--- src/rtl/ram_arbiter.sv ---
// Two-port arbiter (instruction fetch + data memory) in front of a single-port RAM.
// Round-robin on ties; loads take ACCESS/WAIT/RESP, stores finish in ACCESS.
module ram_arbiter #(
  parameter int ADDR_W = 12,
  parameter int DATA_W = 32
) (
  input  logic              clk,
  input  logic              clr,
  input  logic              if_req,
  input  logic [ADDR_W-1:0] if_addr,
  output logic              if_gnt,
  output logic              if_rvalid,
  output logic [DATA_W-1:0] if_rdata,
  input  logic              dm_req,
  input  logic              dm_we,
  input  logic [ADDR_W-1:0] dm_addr,
  input  logic [DATA_W-1:0] dm_wdata,
  output logic              dm_gnt,
  output logic              dm_rvalid,
  output logic [DATA_W-1:0] dm_rdata,
  output logic [ADDR_W-1:0] ram_address,
  output logic [DATA_W-1:0] ram_dataIn,
  output logic              ram_sel,
  output logic              ram_ld,
  output logic              ram_str,
  output logic              ram_clr,
  input  logic [DATA_W-1:0] ram_dataOut,
  output logic              busy,
  output logic [1:0]        state_dbg
);

  // Handshake: a requester holds req (and its address/data) until it sees gnt
  // high during a clock cycle, then drops req after the edge closing that cycle.
  // Loads answer with a one-cycle rvalid two cycles after the gnt cycle.
  typedef enum logic [1:0] {IDLE, ACCESS, WAIT, RESP} state_t;

  state_t              state;
  logic                owner_dm;
  logic                last_dm;
  logic                lat_we;
  logic [ADDR_W-1:0]   lat_addr;
  logic [DATA_W-1:0]   lat_wdata;

  logic in_access;
  logic arb_now;
  logic if_elig;
  logic dm_elig;
  logic pick_dm;

  assign in_access = (state == ACCESS);
  assign arb_now   = (state == IDLE) || (state == RESP) || (in_access && lat_we);

  // The current owner still holds req during its gnt cycle, so mask it out.
  assign if_elig = if_req && !(in_access && !owner_dm);
  assign dm_elig = dm_req && !(in_access && owner_dm);
  assign pick_dm = dm_elig && (!if_elig || !last_dm);

  always_ff @(posedge clk or posedge clr) begin
    if (clr) begin
      state     <= IDLE;
      owner_dm  <= 1'b0;
      last_dm   <= 1'b1;
      lat_we    <= 1'b0;
      lat_addr  <= '0;
      lat_wdata <= '0;
      if_rdata  <= '0;
      dm_rdata  <= '0;
    end else begin
      if (arb_now) begin
        if (if_elig || dm_elig) begin
          state     <= ACCESS;
          owner_dm  <= pick_dm;
          last_dm   <= pick_dm;
          lat_addr  <= pick_dm ? dm_addr : if_addr;
          lat_we    <= pick_dm && dm_we;
          lat_wdata <= pick_dm ? dm_wdata : '0;
        end else begin
          state <= IDLE;
        end
      end else if (in_access) begin
        state <= WAIT;
      end else if (state == WAIT) begin
        state <= RESP;
        if (owner_dm) dm_rdata <= ram_dataOut;
        else          if_rdata <= ram_dataOut;
      end
    end
  end

  assign if_gnt      = in_access && !owner_dm;
  assign dm_gnt      = in_access && owner_dm;
  assign if_rvalid   = (state == RESP) && !owner_dm;
  assign dm_rvalid   = (state == RESP) && owner_dm;
  assign ram_sel     = in_access;
  assign ram_ld      = in_access && !lat_we;
  assign ram_str     = in_access && lat_we;
  assign ram_address = in_access ? lat_addr : '0;
  assign ram_dataIn  = in_access ? lat_wdata : '0;
  assign ram_clr     = clr;
  assign busy        = (state != IDLE);
  assign state_dbg   = state;

endmodule

--- config.mk ---
export PLATFORM = ihp-sg13g2
export DESIGN_NAME = ram_arbiter
export DESIGN_NICKNAME = d
export VERILOG_FILES = /design/src/rtl/ram_arbiter.sv
export SDC_FILE = /design/constraint.sdc
export NUM_CORES = 1
export LEC_CHECK = 0
export ABC_CLOCK_PERIOD_IN_PS = 2800
export BUFFER_PORTS_ARGS = -buffer_cell sg13g2_buf_2
export CAP_MARGIN = 30
export CORE_MARGIN = 20
export CORE_UTILIZATION = 51
export CTS_CLUSTER_SIZE = 7
export DETAILED_ROUTE_END_ITERATION = 6
export HOLD_SLACK_MARGIN = 0.08
export PLACE_DENSITY_LB_ADDON = 0.08
export SYNTH_ARGS = -nofsm -noshare
export SYNTH_HDL_FRONTEND = slang
export SYNTH_SLANG_ARGS = --single-unit
--- constraint.sdc ---
create_clock -name clk -period 2.8 [get_ports clk]
set_clock_uncertainty 0.05 [all_clocks]
set_input_delay 0.28 -clock clk [delete_from_list [all_inputs] [get_ports clk]]
set_output_delay 0.28 -clock clk [all_outputs]
set_load 0.02 [all_outputs]
==> metrics.txt, run 1 <==
CP bufs+invs 4; hold endpoint lat_wdata[9]; Reg2Reg Depth 6; Setup Buffers After CTS 0; crit-path cells nand2b_2, inv_8, buf_1, buf_1, and2_1, buf_2; WL Metal4 331 um; DRC 0; dpl cell area ~11000 um2; final hold slack 101 ps; max-fanout violation count 1; clock sinks 113; gr usage total 9.76%; Seq pwr share about 48%; Hold Path Origin dm_wdata[9]; Final ANT Viol Nets 0; Min-Delay Path Class input pin to flip-flop; first-pass GRT wire length 34400 um; Critical-path top delay cell nand2b_2; origin of the critical flop-to-flop path state_dbg[0]; sequential-to-total area share from yosys stat 57.8%; Comb pwr share 34.4%; Wirelength per Cell a little under 30 um; #FFs+latches synth 113; Int Power 5.43 mW; CTS resizes 0; initial antenna violation count 0; Power Density 564 nW/um2; vias 4340; Setup TNS 0 ps; placed insts 664; CP max stage delay roughly 240 ps; Root Buffer buf_4; Metal3 wire length between 10000 and 15000 um; Commonest cells post-synth dfrbpq_1, mux2_1, and2_1; WP data arrival 1500 ps; Core Box Area 18100 um2; Data required, critical path 2470 ps; clock tree from TritonCTS built; NetSw 2.12 mW; deepest clock path buffer count 3; FF-to-FF setup slack 1050 ps; DIE AREA 31300 um2; Initial Utilization between 50% and 60%; Synth cell types 26; Die X 177 um; insertion delay to the later sink of the worst-skew pair 420 ps; Setup CP Type flip-flop to primary output; gpl congestion about 0.58; failing checks max-fanout violations; Worst Path Max Fanout 8; main flop type after synthesis dfrbpq_1; RSZ-0062 raised after global routing no; Synth Instances 431; Tapcells 0; initial DRC count 149; Net count, final between 800 and 900; pin count of the biggest net entering global routing 17; leak pwr 420 nW; DPL Wire Length 17300 um; pins over their slew limit 0; vias in the first global route roughly 4700; WL Metal2 about 13000 um; Mapped Area 9580 um2; Die Height ~180 um; largest family of logic cells by synthesized area multiplexers; switch share 28.1%; number of max-cap violations 0; Avg Inst Size Synth 22.2 um2; VDD IR max 0.00504 V; crit end category primary output; drt pass-1 iters 4; Worst path depth 6; top post-synthesis cells by area dfrbpq_1, mux2_1, and2_1; Slew @ Worst Pin 428 ps; cell area after layout 13400 um2; mux cell area share after synthesis 18.6%; Rel. slew slack 82.9%; Layout Cells excl Fill 791; CP delay by family, top buffers and inverters; most common cell in the netlist dfrbpq_1; clock-pin slew on the worst setup and hold paths approximately 30 ps; top cell type by total area after synthesis dfrbpq_1; status finished, violations left; Fin. Hold Viols 0; Post-Syn Nets about 520; startpoint types flip-flop; cts bufs inserted 49; Worst R2R End lat_wdata[15]; Ports 212; H-tree depth 5; Avg Vias per Cell 5.49; Ys Warns 1; ant diodes 0; post-synthesis compound-gate area fraction 5.34%; min cycle time layout 1830 ps; fraction of layout cells with a size suffix above 1 33.4%; Port Buffers 211; Overflow after GRT 0; XOR/XNOR share of the synthesized area 0%; Final Setup Violations 0; Worst Hold Path Cells 3; Final Cycle Share 65.3%; clock share of power 18.0%; # rows 35; top cell type's share of synthesized area 57.8%; Simple-Gate Fraction of Synth Area a little under an eighth; CP dominant cell by count buf_1; Peak Freq 0.547 GHz; final wirelength between 20000 and 25000 um; P&R area growth vs syn 39.7%
-- worst max-delay path by stage --
| stage | from | to | slack (ps) |
|---|---|---|---|
| 3_5_place_dp | dm_req | lat_wdata[15] | 1000 |
| 4_1_cts | state_dbg[1] | ram_dataIn[27] | 950 |
| 2_1_floorplan | clr | dm_rdata[0] | 320 |
| 6_report | state_dbg[1] | ram_dataIn[5] | 970 |
| 3_3_place_gp | dm_req | lat_wdata[11] | 1060 |
| 5_1_grt | state_dbg[1] | ram_dataIn[5] | 820 |
-- power groups by stage --
stage,clock network [mW],logic [mW],registers [mW]
2_1_floorplan,0,1.62,3.80
3_3_place_gp,0,2.50,3.60
6_report,1.36,2.60,3.60
5_1_grt,1.46,2.79,3.66
4_1_cts,1.36,2.60,3.60
3_5_place_dp,0,2.53,3.61
-- worst reg2reg max path, stage by stage (launching register included) --
cell and delay [ps]:
dfrbpq_1 240, nor2b_1 100, a221oi_1 370, and2_1 250, buf_1 180, buf_1 240
mux2_1 210
-- sequential cells by signal, indices dropped and copies added, names as in the netlist --
register   cells
state_dbg      2
if_rdata      32
lat_wdata     32
lat_addr      12
dm_rdata      32
lat_we         1
last_dm        1
owner_dm       1
-- cells in the final DEF, fill, tap and decap left out, drive strengths merged, types with 2 or more instances in the layout --
master	n
buf	319
a22oi	12
nand2	2
or2	2
o21ai	3
and3	33
dlygate4sd3	63
dfrbpq	113
a21oi	36
nor2	8
and2	58
inv	33
mux2	98
nand2b	3
nor2b	4
-- through the flow --
step                worst slack [ps]  utilization (%)  total power, mW
finish                           970             73.9             7.55
global route                     820             73.9             7.91
CTS                              951             73.6             7.56
detailed placement               995             63.0             6.14
global placement                1060             63.0             6.10
floorplan                        323                -             5.42
-- what timing repair did --
action / CTS / global route
endpoints found under the setup margin: 0 / 0
hold buffers: 60 / 3
endpoints found under the hold margin: 92 / 3
-- logic make-up after synthesis --
family          Yosys count
compound gates           53
buf+inv                  55
flops                   113
mux                      98
simple gates            112
-- layer usage --
metal   vias to the layer above  GRT usage (%)  part of all wire (%)
Metal5                        -              0                 0.030
Metal4                        2         0.0437                   1.4
Metal3                       66           15.0                    44
Metal2                     1990           25.2                    55
Metal1                     2282              -                     -
-- layout make-up --
type	count	area [um2]
inverter	18	111
sequential	113	5540
clock inverter	15	81.6
timing repair buffer	333	3370
fill	731	4720
clock buffer	49	856
multi-input combinational	263	3420
Power figures use the tool's default switching activity.
==> run 2: changes to the inputs <==
Settings changed: ABC_CLOCK_PERIOD_IN_PS 2800 to 1500, CORE_UTILIZATION 51 to 46.
Clock period 2.8 ns to 1.5 ns, I/O delays scaled along.
==> run 2 against run 1 <==
Against the previous run: the run still ends with max-fanout violations unresolved; flip-flop and latch count unchanged; worst hold slack better by 130 ps; via count up 6.8%; cell area up 9.8%; cell count up 5.3%; global-route usage up 0.088 points; die area up 8.4%; routed wire length up 8.0%; first-iteration DRC count up 120%; count of clock-buffer cells in the layout unchanged; critical path type unchanged; highest routed layer unchanged.
==> metrics.txt, run 2 (synthesized netlist as in run 1, its figures left out) <==
Data required, critical path 1300 ps (-1170 ps); Slew @ Worst Pin 264 ps (-164 ps); number of max-cap violations 0 (unchanged); Fin. Hold Viols 0 (unchanged); Tapcells 0 (unchanged); max-fanout violation count 1 (unchanged); WP data arrival 1230 ps (-270 ps); pin count of the biggest net entering global routing 17 (unchanged); DIE AREA 34000 um2 (+8.4%); ant diodes 0 (unchanged); Final Cycle Share 95.2%; CP max stage delay 170 ps (-70 ps); clock-pin slew on the worst setup and hold paths 20 ps (about the same); commonest non-fill, non-tap cell in the layout buf_2; final wirelength 25000 um (+8.0%); insertion delay to the later sink of the worst-skew pair 350 ps (-70 ps); VDD IR max 0.0105 V (+110%); drt pass-1 iters 4 (unchanged); final worst slack 72.1 ps (-898 ps); Power Density 1110 nW/um2 (+96%); fraction of layout cells with a size suffix above 1 34.5% (+1.1 points); Root Buffer buf_8; Core Box Area 20100 um2 (+11%); Port Buffers 211 (unchanged); Die Height 184 um (+4.1%); P&R area growth vs syn 53.4%; Min-Delay Path Class flip-flop to flip-flop; largest registers dm_rdata: 32 flops, if_rdata: 32 flops, lat_wdata: 32 flops; initial antenna violation count 0 (unchanged); Overflow after GRT 0 (unchanged); Setup WS pre-CTS 144 ps (-851 ps); Setup CP Type flip-flop to primary output; crit-path cells nand2b_2, inv_8, buf_2, buf_8, buf_4, and2_1, buf_2; Avg Vias per Cell 5.57 (+1.5%); final hold slack 232 ps (+131 ps); failing checks max-fanout violations; CP delay by family, top buffers and inverters; # rows 37 (+5.7%); gr usage total 9.85% (+0.088 points); Worst Path Max Fanout 8 (unchanged); Peak Freq 0.700 GHz; crit end category primary output; gpl congestion 0.565 (-2.0%); H-tree depth 5 (unchanged); min cycle time layout approximately 1400 ps; vias 4637 (+6.8%); clock sinks 113 (unchanged); pins over their slew limit 0 (unchanged); first-pass GRT wire length 37400 um (+8.6%); CP bufs+invs 5 (+1); Wirelength per Cell 30.0 um (+2.5%); initial DRC count 321 (+120%); DPL Wire Length 17700 um (+2.7%); commonest cells after routing, fill and taps aside buf_2, dfrbpq_1, mux2_1; Die X 184 um (+4.1%); Rel. slew slack 89.5% (+6.6 points); clock tree from TritonCTS built; Ports 212 (unchanged); startpoint types flip-flop; Initial Utilization 47.5% (-5.4 points); Setup TNS 0 ps (unchanged); Critical-path top delay cell dfrbpq_1; RSZ-0062 raised after global routing no; deepest clock path buffer count 3 (unchanged); filler cell count 799 (+9.3%); Final ANT Viol Nets 0 (unchanged); DRC 0 (unchanged); vias in the first global route 5034 (+6.6%); status finished, violations left; leak pwr 503 nW (+20%); Final Setup Violations 0 (unchanged); cts bufs inserted 49 (unchanged); CP dominant cell by count buf_2; Net count, final 913 (+4.8%)
run 2: repair_timing:
action                                 in CTS  in global routing
gates resized for setup                    10                  4
setup endpoints to repair                  32                 26
endpoints found under the hold margin     112                  0
hold buffers                               91                  0
setup buffers                               1                  1
pin swaps                                   0                  0
run 2: worst register-to-register path: stages (launching register included):
cell      delay (ps)
dfrbpq_2         190
buf_1            100
nor2b_1           90
a221oi_1         160
and2_1           140
buf_1            130
buf_1            170
mux2_1           190
run 2: per-stage QoR:
step                      cell area [um2]  util [%]  std cells  power (mW)
after global placement              11600      57.4        676        11.5
final                               14700      73.0        833        16.3
after global routing                14700      73.0        833        17.0
after CTS                           14700      72.8        832        16.3
after floorplan                      9580         -        431        10.1
after detailed placement            11600      57.4        676        11.6
run 2: final timing paths:
kind | from | endpoint | slack, ps | cells after the start
hold / removal | lat_addr[2] | lat_addr[2] | 230 | 2
setup / recovery | state_dbg[1] | ram_dataIn[23] | 70 | 7
setup reg to reg | state_dbg[0] | lat_wdata[12] | 150 | 7
max in group asynchronous | clr | dm_rdata[29] | 470 | 5
hold reg to reg | lat_addr[2] | lat_addr[2] | 230 | 2
min in group asynchronous | clr | state_dbg[0] | 400 | 3
run 2: routing by layer:
layer	wire length (um)	up-vias	track usage, %
Metal3	10500	114	14.6
Metal5	15	-	0
Metal4	846	2	0.401
Metal1	-	2373	-
Metal2	13600	2148	25.8
run 2: layout make-up:
| type | instances | area [um2] | area share, % |
|---|---|---|---|
| Clock buffer | 49 | 1500 | 10.2 |
| Timing Repair Buffer | 375 | 4040 | 27.5 |
| Multi-Input combinational cell | 263 | 3420 | 23.3 |
| Inverter | 18 | 112 | 0.766 |
| Clock inverter | 15 | 81.6 | 0.556 |
| Sequential cell | 113 | 5540 | 37.7 |
run 2: where the power goes:
part	internal (mW)	switching [mW]	total (mW)
clock network	3.18	1.24	4.42
logic	2.59	2.56	5.15
registers	6.17	0.537	6.71
total	11.9	4.33	16.3
==> run 3: changes to the inputs <==
Settings changed: CTS_CLUSTER_SIZE 7 to 4, REMOVE_ABC_BUFFERS from default to 1.
==> run 3 against run 2 <==
Against the previous run: the flow still finishes with violations (max-fanout violations); worst hold slack worse by 83 ps; flip-flop and latch count is the same; non-clock buffer count is 3 lower; fmax is 0.29% higher; global-route usage fell by 0.28 points; largest power group unchanged; highest routed layer is now Metal4.
==> metrics.txt, run 3 (synthesized netlist as in run 1, its figures left out) <==
Power Density 1110 nW/um2 (+0.14%); Tapcells 0 (unchanged); Int Power 12.0 mW (+0.64%); Min-Delay Path Class input pin to asynchronous set/reset pin; leak pwr 501 nW (-0.45%); fraction of layout cells with a size suffix above 1 35.7% (+1.2 points); gr usage total 9.57% (-0.28 points); clock sinks 113 (unchanged); number of max-cap violations 0 (unchanged); max-fanout violation count 1 (unchanged); pin count of the biggest net entering global routing 17 (unchanged); Peak Freq 0.702 GHz (+0.29%); final wirelength 24700 um (-1.4%); initial antenna violation count 0 (unchanged); Die X 184 um (unchanged); DRC 0 (unchanged); Seq pwr share 41.0% (-0.2 points); Data required, critical path 1300 ps (about the same); Fin. Hold Viols 0 (unchanged); Setup CP Type flip-flop to primary output; first-pass GRT wire length 36600 um (-2.1%); RSZ-0062 raised after global routing no; commonest cells after routing, fill and taps aside buf_2, dfrbpq_1, mux2_1; NetSw 4.33 mW (about the same); vias 4620 (-0.37%); initial DRC count 174 (-46%); H-tree depth 5 (unchanged); Port Buffers 211 (unchanged); vias in the first global route 5068 (+0.68%); DIE AREA 34000 um2 (unchanged); gpl congestion 0.561 (-0.74%); origin of the critical flop-to-flop path state_dbg[0]; cts bufs inserted 49 (unchanged); drt pass-1 iters 4 (unchanged); clock share of power 27.0% (-0.2 points); Avg Vias per Cell 5.57 (about the same); ant diodes 0 (unchanged); # rows 37 (unchanged); Overflow after GRT 0 (unchanged); clock-pin slew on the worst setup and hold paths 20 ps (about the same); worst setup path start state_dbg[0]; Net count, final 910 (-0.33%); placed insts 672 (-0.59%); Ports 212 (unchanged); GRT Metal3 Usage 15.6% (+1.1 points); WP data arrival 1220 ps (about the same); GRT Metal4 Usage 0.0534% (-0.35 points); Slew @ Worst Pin 285 ps (+21.5 ps); P&R area growth vs syn 54.0%; Final Cycle Share 94.9% (-0.28 points); Root Buffer buf_8; pins over their slew limit 0 (unchanged); status finished, violations left; largest registers dm_rdata: 32 flops, if_rdata: 32 flops, lat_wdata: 32 flops; crit end category primary output; Metal2 GRT Util 23.5% (-2.4 points); Core Box Area 20100 um2 (unchanged); startpoint types flip-flop; Layout Cells excl Fill 830 (-0.36%); Initial Utilization 47.5% (unchanged); failing checks max-fanout violations; Worst Path Max Fanout 8 (unchanged); Reg2Reg Depth 7 (unchanged); Final ANT Viol Nets 0 (unchanged); clock tree from TritonCTS built; switch share 26.5% (-0.13 points); Comb pwr share 32.0% (+0.4 points); Die Height 184 um (unchanged); insertion delay to the later sink of the worst-skew pair 350 ps (about the same); gr busiest metal Metal2; Final Setup Violations 0 (unchanged); DPL Wire Length 17700 um (-0.27%); commonest non-fill, non-tap cell in the layout buf_2; VDD IR max 0.0158 V (+50%); Wirelength per Cell 29.7 um (-1.0%); deepest clock path buffer count 3 (unchanged); min cycle time layout 1420 ps (-4.15 ps); Setup TNS 0 ps (unchanged); Rel. slew slack 88.6% (-0.86 points)
-- run 3: cell types whose count changed in the layout (fill, tap and decap cells not counted), sizes merged --
cell | before | now
buf | 333 | 331
dlygate4sd3 | 91 | 90
-- run 3: area by class of cell --
type	instances	area, um2
clock inverters	15	81.6
fillers	801	5400
flip-flops and latches	113	5540
inverters	18	111
clock buffers	49	1500
multi-input cells	263	3420
repair buffers	372	4090
-- run 3: power by group through the flow --
stage	clock, mW	sequential [mW]	combinational [mW]
2_1_floorplan	0	7.09	2.52
3_3_place_gp	0	6.70	4.93
3_5_place_dp	0	6.72	4.98
4_1_cts	4.44	6.72	5.19
5_1_grt	4.61	6.83	5.59
6_report	4.41	6.71	5.23
-- run 3: repair_timing --
item | in CTS | in global routing
hold buffers | 90 | 0
resized for setup | 8 | 7
endpoints found under the setup margin | 41 | 56
endpoints found under the hold margin | 111 | 0
setup buffers | 1 | 3
pin swaps | 0 | 1
-- run 3: routing by layer --
layer / routed length [um] / up-vias
Metal4: 520 / 0
Metal1: - / 2355
Metal3: 11400 / 92
Metal5: 0 / -
Metal2: 12800 / 2173
-- run 3: worst paths after layout --
path | end | slack, ps
max in group asynchronous | lat_wdata[2] | 770
min in group clk | lat_addr[6] | 230
worst min register to register | lat_addr[6] | 230
worst min-delay path | dm_rdata[21] | 150
worst max-delay path | ram_dataIn[22] | 80
worst max register to register | lat_wdata[31] | 100
-- run 3: stage by stage --
step                      utilization [%]  instance area, um2  worst slack, ps  hold WS (ps)  total power, mW
after floorplan                         -                9070             -847           210             9.62
after global placement               57.6               11600              126           224             11.6
after detailed placement             57.6               11600              129           226             11.7
after CTS                            73.0               14700             1.76           134             16.4
after global routing                 73.2               14700             7.69           163             17.0
final                                73.2               14700             76.2           149             16.4
-- run 3: worst max-delay path, cell delays in order, from the launching register on --
cell      delay [ps]
dfrbpq_1         250
nand2b_2         140
inv_8             40
buf_4            120
buf_2            120
and2_1           110
buf_2            100
